--- src/rtl/pipe_ctrl_pkg.sv ---
// Shared definitions for the pipeline sequencing controller: state encoding,
// default register-address width and the stage-enable bundle ordering.
package pipe_ctrl_pkg;

  localparam int DEF_REG_ADDR_WIDTH = 3;

  typedef enum logic [1:0] {
    ST_IDLE  = 2'd0,
    ST_RUN   = 2'd1,
    ST_STEP  = 2'd2,
    ST_DRAIN = 2'd3
  } state_e;

  // Stage enables ordered from the front of the pipe (PC) to the back (MEM/WB).
  typedef struct packed {
    logic pc;
    logic if_id;
    logic id_ex;
    logic ex_mem;
    logic mem_wb;
  } stage_en_t;

  localparam stage_en_t EN_NONE = '0;
  localparam stage_en_t EN_ALL  = '1;
  // Front of the pipe frozen, older instructions keep moving.
  localparam stage_en_t EN_HOLD_FRONT = '{pc: 1'b0, if_id: 1'b0, id_ex: 1'b1,
                                         ex_mem: 1'b1, mem_wb: 1'b1};

endpackage

--- src/rtl/raw_hazard_detect.sv ---
// Combinational RAW hazard compare: two ID-stage sources against the EX, MEM
// and WB destinations. No forwarding exists and the register file has no
// write-through, so a WB match is still a hazard.
// Build option: define PIPE_HAZARD_ZERO_REG_EN to treat register 0 as
// hardwired zero (never a hazard source or destination).
module raw_hazard_detect #(
  parameter int ADDR_WIDTH = pipe_ctrl_pkg::DEF_REG_ADDR_WIDTH
) (
  input  logic [ADDR_WIDTH-1:0] rs1,
  input  logic [ADDR_WIDTH-1:0] rs2,
  input  logic                  rs1_vld,
  input  logic                  rs2_vld,
  input  logic [ADDR_WIDTH-1:0] ex_wreg,
  input  logic [ADDR_WIDTH-1:0] mem_wreg,
  input  logic [ADDR_WIDTH-1:0] wb_wreg,
  input  logic                  ex_wreg_en,
  input  logic                  mem_wreg_en,
  input  logic                  wb_wreg_en,
  output logic                  hazard
);

  function automatic logic dst_hit(input logic [ADDR_WIDTH-1:0] src,
                                   input logic [ADDR_WIDTH-1:0] dst,
                                   input logic                  dst_en);
`ifdef PIPE_HAZARD_ZERO_REG_EN
    // Equality plus a non-zero source also rules out a zero destination.
    return dst_en && (dst == src) && (src != '0);
`else
    return dst_en && (dst == src);
`endif
  endfunction

  function automatic logic src_hit(input logic [ADDR_WIDTH-1:0] src,
                                   input logic                  src_vld);
    return src_vld && (dst_hit(src, ex_wreg,  ex_wreg_en)  ||
                       dst_hit(src, mem_wreg, mem_wreg_en) ||
                       dst_hit(src, wb_wreg,  wb_wreg_en));
  endfunction

  assign hazard = src_hit(rs1, rs1_vld) || src_hit(rs2, rs2_vld);

endmodule

--- src/rtl/pipe_hazard_ctrl.sv ---
// Sequencing controller for the 5-stage pipeline: stage-register enables,
// RAW stall with bubble insertion, and run / single-step / halt-with-drain
// control. Build option PIPE_HAZARD_ZERO_REG_EN is honoured by the hazard
// detector.
module pipe_hazard_ctrl #(
  parameter int REG_ADDR_WIDTH  = pipe_ctrl_pkg::DEF_REG_ADDR_WIDTH,
  parameter int STALL_CNT_WIDTH = 8,
  parameter int DRAIN_CYCLES    = 3
) (
  input  logic                       clk,
  input  logic                       reset,
  input  logic                       run,
  input  logic                       step_req,
  input  logic                       halt_req,
  input  logic [REG_ADDR_WIDTH-1:0]  id_rs1,
  input  logic [REG_ADDR_WIDTH-1:0]  id_rs2,
  input  logic                       id_rs1_vld,
  input  logic                       id_rs2_vld,
  input  logic [REG_ADDR_WIDTH-1:0]  ex_wreg,
  input  logic [REG_ADDR_WIDTH-1:0]  mem_wreg,
  input  logic [REG_ADDR_WIDTH-1:0]  wb_wreg,
  input  logic                       ex_wreg_en,
  input  logic                       mem_wreg_en,
  input  logic                       wb_wreg_en,
  output logic                       pc_en,
  output logic                       if_id_en,
  output logic                       id_ex_en,
  output logic                       ex_mem_en,
  output logic                       mem_wb_en,
  output logic                       id_ex_bubble,
  output logic                       hazard,
  output logic                       busy,
  output logic [1:0]                 state,
  output logic [STALL_CNT_WIDTH-1:0] stall_count
);
  import pipe_ctrl_pkg::*;

  localparam int DRAIN_CNT_WIDTH = (DRAIN_CYCLES > 1) ? $clog2(DRAIN_CYCLES) : 1;
  localparam logic [DRAIN_CNT_WIDTH-1:0] DRAIN_LOAD = DRAIN_CNT_WIDTH'(DRAIN_CYCLES - 1);
  localparam logic [DRAIN_CNT_WIDTH-1:0] DRAIN_ONE  = DRAIN_CNT_WIDTH'(1);
  localparam logic [STALL_CNT_WIDTH-1:0] STALL_ONE  = STALL_CNT_WIDTH'(1);

  state_e                     state_q, state_d;
  logic [DRAIN_CNT_WIDTH-1:0] drain_cnt_q, drain_cnt_d;
  logic [STALL_CNT_WIDTH-1:0] stall_cnt_q;
  stage_en_t                  stage_en;
  logic                       bubble;
  logic                       raw_hazard;
  logic                       issuing;

  raw_hazard_detect #(
    .ADDR_WIDTH (REG_ADDR_WIDTH)
  ) u_detect (
    .rs1         (id_rs1),
    .rs2         (id_rs2),
    .rs1_vld     (id_rs1_vld),
    .rs2_vld     (id_rs2_vld),
    .ex_wreg     (ex_wreg),
    .mem_wreg    (mem_wreg),
    .wb_wreg     (wb_wreg),
    .ex_wreg_en  (ex_wreg_en),
    .mem_wreg_en (mem_wreg_en),
    .wb_wreg_en  (wb_wreg_en),
    .hazard      (raw_hazard)
  );

  // RUN and STEP are the states that issue instructions from ID.
  assign issuing = (state_q == ST_RUN) || (state_q == ST_STEP);

  // State and drain-counter registers.
  always_ff @(posedge clk or posedge reset) begin
    // NOTE: sequential state uses non-blocking assignments so every register
    // samples pre-edge values regardless of block evaluation order.
    if (reset) begin
      state_q     <= ST_IDLE;
      drain_cnt_q <= '0;
    end else begin
      state_q     <= state_d;
      drain_cnt_q <= drain_cnt_d;
    end
  end

  // Next-state, drain-counter update and stage-enable decode.
  always_comb begin
    // NOTE: every output of this block gets a default first, so no path can
    // leave a value unassigned and infer a latch.
    state_d     = state_q;
    drain_cnt_d = drain_cnt_q;
    stage_en    = EN_NONE;
    bubble      = 1'b0;
    case (state_q)
      ST_IDLE: begin
        // halt_req has nothing to stop here and is ignored.
        if (step_req) begin
          state_d = ST_STEP;
        end else if (run) begin
          state_d = ST_RUN;
        end
      end
      ST_RUN: begin
        if (raw_hazard) begin
          stage_en = EN_HOLD_FRONT;
          bubble   = 1'b1;
        end else begin
          stage_en = EN_ALL;
        end
        if (halt_req || !run) begin
          state_d     = ST_DRAIN;
          drain_cnt_d = DRAIN_LOAD;
        end
      end
      ST_STEP: begin
        // One issue slot only; a hazard turns it into a single bubble.
        if (raw_hazard) begin
          stage_en = EN_HOLD_FRONT;
          bubble   = 1'b1;
        end else begin
          stage_en = EN_ALL;
        end
        state_d = ST_IDLE;
      end
      ST_DRAIN: begin
        // Flush EX/MEM/WB while the held IF/ID instruction stays put.
        stage_en = EN_HOLD_FRONT;
        bubble   = 1'b1;
        if (drain_cnt_q == '0) begin
          state_d = ST_IDLE;
        end else begin
          drain_cnt_d = drain_cnt_q - DRAIN_ONE;
        end
      end
    endcase
  end

  // Saturating count of issue cycles lost to RAW stalls.
  always_ff @(posedge clk or posedge reset) begin
    if (reset) begin
      stall_cnt_q <= '0;
    end else if (issuing && raw_hazard && !(&stall_cnt_q)) begin
      stall_cnt_q <= stall_cnt_q + STALL_ONE;
    end
  end

  assign pc_en        = stage_en.pc;
  assign if_id_en     = stage_en.if_id;
  assign id_ex_en     = stage_en.id_ex;
  assign ex_mem_en    = stage_en.ex_mem;
  assign mem_wb_en    = stage_en.mem_wb;
  assign id_ex_bubble = bubble;
  assign hazard       = raw_hazard;
  assign busy         = (state_q != ST_IDLE);
  assign state        = state_q;
  assign stall_count  = stall_cnt_q;

endmodule

--- config.mk ---
export PLATFORM = asap7
export DESIGN_NAME = pipe_hazard_ctrl
export DESIGN_NICKNAME = d
export VERILOG_FILES = /design/src/rtl/pipe_ctrl_pkg.sv /design/src/rtl/raw_hazard_detect.sv /design/src/rtl/pipe_hazard_ctrl.sv
export SDC_FILE = /design/constraint.sdc
export NUM_CORES = 1
export LEC_CHECK = 0
export CAP_MARGIN = 20
export CORE_MARGIN = 2
export CORE_UTILIZATION = 42
export CORNER = BC
export CTS_CLUSTER_DIAMETER = 10
export DETAILED_ROUTE_END_ITERATION = 16
export DONT_BUFFER_PORTS = 1
export GPL_ROUTABILITY_DRIVEN = 0
export PLACE_DENSITY = 0.57
export SLEW_MARGIN = 0
export SYNTH_ARGS = -nofsm -noshare
export SYNTH_HDL_FRONTEND = slang
export SYNTH_SLANG_ARGS = --single-unit
--- constraint.sdc ---
# times in ps, capacitances in fF
create_clock -name clk -period 500 [get_ports clk]
set_clock_uncertainty 5 [all_clocks]
set_input_delay 100 -clock clk [delete_from_list [all_inputs] [get_ports clk]]
set_output_delay 100 -clock clk [all_outputs]
set_load 1 [all_outputs]
==> flow_metrics.tcl, run 1 <==
set metrics [dict create \
    via_count 870 \
    required_ps 395 \
    ys_ff_latch 12 \
    register_area_um2 4.55 \
    path_clk_slew_ps 17 \
    detail_route.wl_per_cell_um 1.87 \
    setup.worst_path.end_class "output pin" \
    finalNonFillerCells 150 \
    cts_tree "done" \
    viasPerCell 5.80 \
    swShare_pct 39.0 \
    path_buf_inv 0 \
    whs_endpoint "stall_count[4]$_DFFE_PP0P_" \
    hpwlAfterDp_um 248 \
    syn_area_um2 14.1 \
    synthTopCellsByArea "DFFASRHQNx1, XNOR2x2, XNOR2x1, AND4x1, INVx1" \
    drt-initial-drc-count 3 \
    die-area_um2 96.1 \
    clock_power_share_pct 14.7 \
    htree_num_levels 1 \
    tns_ps 0 \
    min_period_over_period_pct 64.1 \
    insertedDiodeCount 0 \
    numClockSinks 12 \
    portBuffers 0 \
    status "complete, no violations" \
    tightestPinTransition_ps 75.4 \
    chipHeight_um 9.80 \
    async_flop_share_pct 100 \
    worst_hold_slack_ps 37.4 \
    grt_max_degree 13 \
    critical_path.max_fanout 5 \
    dr_wl_m4_um 59 \
    slew_headroom_pct 76.4 \
    cts_setup_buffers 0 \
    nFillCells 191 \
    wl_um 281 \
    holdCritStartpoint "stall_count[4]$_DFFE_PP0P_" \
    leakage_nw 8.87 \
    std_cell_rows 20 \
    power_density_nw_per_um2 12800 \
    drv_cap 0 \
    synth.distinct_cells 26 \
    ys_seq_area_share_pct 32.2 \
    synth.most_common_cell "XNOR2x2" \
    ys_warn_count 1 \
    final_antenna_net_count 0 \
    r2r_cells 5 \
    critPathLaunch "id_rs2[1]" \
    p_int_mw 0.122 \
    cts_hold_buf 0 \
    layout-drive-gt1-share_pct 31.8 \
    r2r_end "stall_count[1]$_DFFE_PP0P_" \
    power_frac_seq_pct 37.1 \
    start_kind "primary input" \
    max_clock_freq_mhz 3120 \
    die_width_um 9.80 \
    pre_cts_ws_ps 178 \
    whs_path_depth 1 \
    p_switching_mw 0.0781 \
    start_util_pct 45.8 \
    fin_ws_ps 180 \
    postSynthAreaPerCell_um2 0.139 \
    maxSlewViolCount 0 \
    cts_buffer_depth 2 \
    overflow 0 \
    synth_top_area_share_pct 32.2 \
    synthFlopType "DFFASRHQNx1" \
    ioPinCount 43 \
    clock-root-buffer "BUFx2" \
    timing.rr.start "stall_count[3]$_DFFE_PP0P_" \
    p_comb_share_pct 48.2 \
    first_global_vias 889 \
    m2_length_um 76 \
    crit_chain "XNOR2x2 -> AND4x1 -> OA31x2 -> OR2x2 -> AND2x2 -> AO21x1" \
    max_stage_delay_ps 23 \
    grt_setup_unrepaired "no" \
    worstHoldPathType "register to register" \
    irDropWorstVdd_uv 6380 \
    fin_util_pct 50.7 \
    yosysTopAreaCell "DFFASRHQNx1" \
    ff2ff_setup_slack_ps 300 \
    dr.pass1.iters 2 \
    core_um2 30.9 \
    post_cts_resized 0 \
    path_class "primary input to output pin" \
    fin_nets 136 \
    wl_m3_um 120 \
    syn_to_final_growth_pct 10.7 \
    grt_pass1_wl_um 435 \
    timing.final.crit_period_ps 320 \
    yosys-top-cells-count "XNOR2x2, INVx1, DFFASRHQNx1, AND4x1, BUFx2" \
    synthCells 102 \
    cp_slowest_cell "AND4x1" \
    setup_violations 0 \
    worstPathArrival_ps 215 \
    drc 0 \
    clock_latency_ps 30 \
    dp.cells 146 \
    numCtsBuffers 3 \
    multi_input_area_um2 8.31 \
    cp_top_family "simple AND/OR/NAND/NOR gates" \
    gr-usage-all-layers_pct 3.63 \
    finalHoldViolations 0 \
]
placed cells by master, fill, tap and decap left out, drive strengths merged:
cell type,netlist,layout
AO21,5,5
AND4,9,9
OAI21,1,1
XNOR2,23,23
OR5,1,1
OR3,3,3
OA31,2,2
OR2,1,1
NOR2,4,4
NAND2,4,4
OA21,3,3
TIEHI,1,12
AND3,3,3
BUF,7,4
OAI22,1,1
DFFASRHQN,12,12
AND2,1,1
AOI21,3,3
OA211,1,1
XOR2,1,1
INV,16,16
state kept, by name (all words and copies together) (netlist names):
signal	count
drain_cnt_q	2
state	2
stall_count	8
kinds of logic after synthesis:
family,Yosys count,share of synthesized area (%)
AND/OR/NAND/NOR,26,17.5
XOR/XNOR,24,27.7
buffers and inverters,23,8.76
AO/OA/AOI/OAI,16,13.5
flip-flops,12,32.2
other,1,0.309
how the worst max path moves through the flow:
stage	cells after the start	slack [ps]	to
6_report	6	180	id_ex_bubble
5_1_grt	6	175	id_ex_bubble
4_1_cts	6	178	id_ex_bubble
2_1_floorplan	7	175	id_ex_bubble
3_3_place_gp	6	178	id_ex_bubble
3_5_place_dp	6	178	id_ex_bubble
per-stage QoR:
| stage | instance area [µm²] | power (mW) |
|---|---|---|
| finish | 15.7 | 0.200 |
| global route | 15.7 | 0.209 |
| CTS | 15.7 | 0.203 |
| detailed placement | 15.3 | 0.173 |
| global placement | 15.3 | 0.173 |
| floorplan | 14.6 | 0.175 |
power groups by stage:
stage	Combinational, mW	Clock (mW)	Sequential (mW)
after floorplan	0.109	0	0.0660
after global placement	0.0978	0	0.0749
after detailed placement	0.0981	0	0.0752
after CTS	0.0985	0.0300	0.0742
after global routing	0.102	0.0314	0.0756
final	0.0964	0.0295	0.0742
routing by layer:
layer | track usage (%) | share of wire (%) | vias up
M1 | - | - | 324
M2 | 5.14 | 27 | 457
M3 | 6.58 | 43 | 63
M4 | 4.15 | 21 | 26
M5 | 2.32 | 9.3 | 0
M6 | 0 | 0 | 0
M7 | 0 | 0 | -
worst reg2reg max path, stage delays in order (launching register included):
cell and delay (ps):
DFFASRHQNx1 52, OR3x1 28, OR5x1 32, OA211x2 33
NAND2x1 14, XNOR2x2 23
layout make-up:
class	count	area share [%]
tie cells	12	3.35
multi-input cells	66	53.1
well taps	40	7.45
clock buffers	4	2.51
flip-flops and latches	12	29.1
inverters	16	4.56
Power figures use the tool's default switching activity.
==> run 2: changes to the inputs <==
--- a/config.mk
+++ b/config.mk
@@ -13,7 +13,7 @@
 export DETAILED_ROUTE_END_ITERATION = 16
 export DONT_BUFFER_PORTS = 1
 export GPL_ROUTABILITY_DRIVEN = 0
-export PLACE_DENSITY = 0.57
+export PLACE_DENSITY = 0.59
 export SLEW_MARGIN = 0
 export SYNTH_ARGS = -nofsm -noshare
 export SYNTH_HDL_FRONTEND = slang
==> constraint.sdc (replaced) <==
# times in ps, capacitances in fF
create_clock -name clk -period 260 [get_ports clk]
set_clock_uncertainty 5 [all_clocks]
set_input_delay 52 -clock clk [delete_from_list [all_inputs] [get_ports clk]]
set_output_delay 52 -clock clk [all_outputs]
set_load 1 [all_outputs]
==> run 2 against run 1 <==
  * Register-to-register slack worse by 240 ps
  * Sequential cell count unchanged
  * Final cell count unchanged
  * Sequential share of layout area unchanged
  * Highest routed layer unchanged
  * Final area unchanged
  * Power up 93%
  * Sequential power up 91%
  * Critical endpoint unchanged
  * Via count up 2.0%
==> flow_metrics.tcl, run 2 (synthesis gave the netlist of run 1 again) <==
set metrics [dict create \
    status "complete, no violations" \
    power_density_nw_per_um2 24600 \
    viasPerCell 5.91 \
    numClockSinks 12 \
    cts_setup_buffers 0 \
    setup.worst_path.end_class "output pin" \
    syn_to_final_growth_pct 10.7 \
    crit_cells 6 \
    timing.final.crit_period_ps 226 \
    placed_cell_area_um2 15.3 \
    portBuffers 0 \
    clock-root-buffer "BUFx2" \
    start_util_pct 45.8 \
    setup_violations 0 \
    whs_path_depth 2 \
    drc 0 \
    fin_ws_ps 34.3 \
    final_cell_mix "XNOR2x2, INVx1, DFFASRHQNx1, TIEHIx1, AND4x1" \
    register_area_um2 4.55 \
    final_area_um2 15.7 \
    drv_cap 0 \
    hpwlAfterDp_um 263 \
    min_period_over_period_pct 86.8 \
    swShare_pct 39.1 \
    multi_input_area_um2 8.31 \
    grt_max_degree 13 \
    cp_slowest_cell "AND4x1" \
    post_cts_resized 0 \
    std_cell_rows 20 \
    grt_pass1_wl_um 444 \
    tns_ps 0 \
    first_global_vias 903 \
    r2r_cells 6 \
    worstPathArrival_ps 169 \
    max_stage_delay_ps 23 \
    insertedDiodeCount 0 \
    p_comb_share_pct 48.4 \
    cp_top_family "simple AND/OR/NAND/NOR gates" \
    irDropWorstVdd_uv 10400 \
    crit_chain "XNOR2x2 -> AND4x1 -> OA31x2 -> OR2x2 -> AND2x2 -> AO21x1" \
    drt-initial-drc-count 10 \
    numCtsBuffers 3 \
    cts_tree "done" \
    htree_num_levels 1 \
    m2_length_um 86 \
    chipHeight_um 9.80 \
    dr.pass1.iters 2 \
    path_buf_inv 0 \
    via_count 887 \
    fin_util_pct 50.7 \
    grt_setup_unrepaired "no" \
    leakage_nw 8.87 \
    final_antenna_net_count 0 \
    p_int_mw 0.234 \
    worstHoldPathType "primary input to register" \
    dp.cells 146 \
    finalHoldViolations 0 \
    cts_hold_buf 0 \
    wl_m3_um 126 \
    cts_buffer_depth 2 \
    max_clock_freq_mhz 4430 \
    start_kind "primary input" \
    clock_power_share_pct 14.6 \
    maxSlewViolCount 0 \
    critical_path.max_fanout 5 \
    power_frac_seq_pct 37.0 \
    nFillCells 179 \
    largest_reg_flops 8 \
    slew_headroom_pct 77.0 \
    die-area_um2 96.1 \
    clock_latency_ps 30 \
    mostFrequentLayoutCell "XNOR2x2" \
    layout-drive-gt1-share_pct 31.8 \
    required_ps 203 \
    path_class "primary input to output pin" \
    finalNonFillerCells 150 \
    pre_cts_ws_ps 32.7 \
    dr_wl_m4_um 41 \
    path_clk_slew_ps 16 \
    core_um2 30.9 \
    gr-usage-all-layers_pct 3.76 \
    detail_route.wl_per_cell_um 1.95 \
    overflow 0 \
    p_switching_mw 0.151 \
    die_width_um 9.80 \
    fin_nets 136 \
    wl_um 293 \
    tightestPinTransition_ps 73.6 \
    ioPinCount 43 \
]
==> run 2: power groups by stage <==
stage	Clock [mW]	Sequential, mW	Combinational, mW
2_1_floorplan	0	0.127	0.209
3_3_place_gp	0	0.144	0.189
3_5_place_dp	0	0.145	0.189
4_1_cts	0.0571	0.143	0.189
5_1_grt	0.0598	0.145	0.197
6_report	0.0563	0.142	0.186
==> run 2: worst paths after layout <==
| path | startpoint | endpoint | slack [ps] |
|---|---|---|---|
| max | ex_wreg[1] | id_ex_bubble | 34 |
| min | step_req | state[1]$_DFFE_PP0P_ | 14 |
| max reg2reg | stall_count[1]$_DFFE_PP0P_ | stall_count[1]$_DFFE_PP0P_ | 60 |
| min reg2reg | stall_count[3]$_DFFE_PP0P_ | stall_count[3]$_DFFE_PP0P_ | 37 |
| max in group asynchronous | reset | stall_count[3]$_DFFE_PP0P_ | 219 |
| min in group asynchronous | reset | stall_count[1]$_DFFE_PP0P_ | 19 |
==> run 2: metal layers <==
| layer | GRT usage [%] | vias to the layer above | share of wire, % |
|---|---|---|---|
| M7 | 0 | - | 0 |
| M4 | 2.78 | 36 | 14 |
| M3 | 6.83 | 71 | 43 |
| M2 | 5.62 | 454 | 29 |
| M6 | 0 | 0 | 0 |
| M1 | - | 326 | - |
| M5 | 3.59 | 0 | 13 |
==> run 2: layout make-up <==
type / instances / area share, %
multi-input combinational: 66 / 53.1
inverter: 16 / 4.56
clock buffer: 4 / 2.51
sequential: 12 / 29.1
tap: 40 / 7.45
tie: 12 / 3.35
==> run 2: stage by stage <==
step	hold slack (ps)	power, mW
finish	14.3	0.385
global route	13.4	0.402
global placement	36.7	0.333
detailed placement	37.0	0.334
CTS	13.8	0.389
floorplan	34.9	0.336
==> run 3: changes to the inputs <==
--- a/config.mk
+++ b/config.mk
@@ -14,6 +14,7 @@
 export DONT_BUFFER_PORTS = 1
 export GPL_ROUTABILITY_DRIVEN = 0
 export PLACE_DENSITY = 0.59
+export RECOVER_POWER = 50
 export SLEW_MARGIN = 0
 export SYNTH_ARGS = -nofsm -noshare
 export SYNTH_HDL_FRONTEND = slang
==> run 3 against run 2 <==
  * Via count unchanged
  * Die area unchanged
  * Maximum frequency unchanged
  * First-iteration DRC count unchanged
  * Power down 0.24%
  * Largest cell class unchanged
==> flow_metrics.tcl, run 3 (synthesis gave the netlist of run 1 again) <==
set metrics [dict create \
    r2r_cells 6 \
    p_switching_mw 0.150 \
    pre_cts_ws_ps 32.7 \
    numCtsBuffers 3 \
    numClockSinks 12 \
    min_period_over_period_pct 86.8 \
    final_antenna_net_count 0 \
    drt-initial-drc-count 10 \
    crit_cells 6 \
    core_um2 30.9 \
    cts_hold_buf 0 \
    fin_nets 136 \
    critPathLaunch "ex_wreg[1]" \
    cts_setup_buffers 0 \
    insertedDiodeCount 0 \
    std_cell_rows 20 \
    swShare_pct 39.0 \
    start_kind "primary input" \
    fin_ws_ps 34.3 \
    syn_to_final_growth_pct 10.6 \
    crit_path_end "id_ex_bubble" \
    clock_power_share_pct 14.6 \
    grt_pass1_wl_um 444 \
    p_int_mw 0.234 \
    die-area_um2 96.1 \
    tns_ps 0 \
    path_buf_inv 0 \
    clock-root-buffer "BUFx2" \
    start_util_pct 45.8 \
    timing.final.crit_period_ps 226 \
    worstPathArrival_ps 169 \
    cts_tree "done" \
    die_width_um 9.80 \
    drc 0 \
    r2r_end "stall_count[1]$_DFFE_PP0P_" \
    slew_headroom_pct 77.0 \
    hpwlAfterDp_um 263 \
    cp_slowest_cell "AND4x1" \
    first_global_vias 903 \
    overflow 0 \
    htree_num_levels 1 \
    p_comb_share_pct 48.5 \
    crit_chain "XNOR2x2 -> AND4x1 -> OA31x2 -> OR2x2 -> AND2x2 -> AO21x1" \
    grt_max_degree 13 \
    setup.worst_path.end_class "output pin" \
    post_cts_resized 0 \
    grt_setup_unrepaired "no" \
    tightestPinTransition_ps 73.6 \
    portBuffers 0 \
    viasPerCell 5.91 \
    required_ps 203 \
    gr-usage-all-layers_pct 3.76 \
    via_count 887 \
    chipHeight_um 9.80 \
    finalHoldViolations 0 \
    max_stage_delay_ps 23 \
    wl_um 293 \
    cts_buffer_depth 2 \
    dr.pass1.iters 2 \
    worstHoldPathType "primary input to register" \
    ioPinCount 43 \
    ff2ff_setup_slack_ps 60 \
    max_clock_freq_mhz 4430 \
    largest_reg_flops 8 \
    cp_top_family "simple AND/OR/NAND/NOR gates" \
    clock_latency_ps 30 \
    maxSlewViolCount 0 \
    power_density_nw_per_um2 24600 \
    detail_route.wl_per_cell_um 1.95 \
    irDropWorstVdd_uv 10400 \
    drv_cap 0 \
    timing.rr.start "stall_count[1]$_DFFE_PP0P_" \
    nFillCells 180 \
    power_frac_seq_pct 36.9 \
    leakage_nw 8.86 \
    path_clk_slew_ps 16 \
    layout-drive-gt1-share_pct 30.9 \
    critical_path.max_fanout 5 \
    path_class "primary input to output pin" \
    mostFrequentLayoutCell "XNOR2x2" \
    status "complete, no violations" \
    setup_violations 0 \
    final_cell_mix "XNOR2x2, INVx1, DFFASRHQNx1, TIEHIx1, AND4x1" \
]
[run 3: cell types whose count changed in the layout (fill, tap and decap cells not counted)]
cell | before | now
INVx2 | 1 | 0
INVx1 | 15 | 16
[run 3: area by class of cell]
cell class	count	area, µm²	area share [%]
inverters	16	0.700	4.47
clock buffers	4	0.394	2.52
multi-input cells	66	8.31	53.1
well taps	40	1.17	7.46
tie cells	12	0.525	3.36
flip-flops and latches	12	4.55	29.1
[run 3: per-layer routing]
layer / wire, µm / global-route usage (%) / up-vias
M5: 39 / 3.59 / 0
M7: 0 / 0 / -
M2: 86 / 5.62 / 454
M3: 126 / 6.83 / 71
M1: - / - / 326
M4: 41 / 2.78 / 36
M6: 0 / 0 / 0
[run 3: power by group through the flow]
stage          registers (mW)  logic [mW]  clock network, mW
5_1_grt                 0.144       0.196             0.0598
3_3_place_gp            0.144       0.189                  0
3_5_place_dp            0.145       0.189                  0
2_1_floorplan           0.127       0.209                  0
6_report                0.142       0.186             0.0563
4_1_cts                 0.143       0.189             0.0571
[run 3: worst reg2reg max path: cells and delay by family (launching register included)]
kind	cells	stage delay, ps
flip-flops	1	46
XOR/XNOR	1	23
buffers and inverters	1	10
AO/OA/AOI/OAI	1	33
AND/OR/NAND/NOR	3	71
[run 3: stage by stage]
| stage | cell area, µm² | power [mW] | utilization [%] | instances | hold slack, ps |
|---|---|---|---|---|---|
| final | 15.6 | 0.384 | 50.6 | 150 | 14.3 |
| after global routing | 15.6 | 0.401 | 50.6 | 150 | 13.4 |
| after CTS | 15.7 | 0.389 | 50.7 | 150 | 13.8 |
| after detailed placement | 15.3 | 0.334 | 49.4 | 146 | 37.0 |
| after global placement | 15.3 | 0.333 | 49.4 | 146 | 36.7 |
| after floorplan | 14.6 | 0.336 | - | 113 | 34.9 |
[run 3: worst min-delay path by stage]
stage	startpoint	to	slack [ps]	cells past startpoint
after detailed placement	stall_count[7]$_DFFE_PP0P_	stall_count[7]$_DFFE_PP0P_	37	1
after floorplan	stall_count[7]$_DFFE_PP0P_	stall_count[7]$_DFFE_PP0P_	35	1
after global routing	step_req	state[1]$_DFFE_PP0P_	13	2
after CTS	step_req	state[1]$_DFFE_PP0P_	14	2
final	step_req	state[1]$_DFFE_PP0P_	14	2
after global placement	stall_count[3]$_DFFE_PP0P_	stall_count[3]$_DFFE_PP0P_	37	1
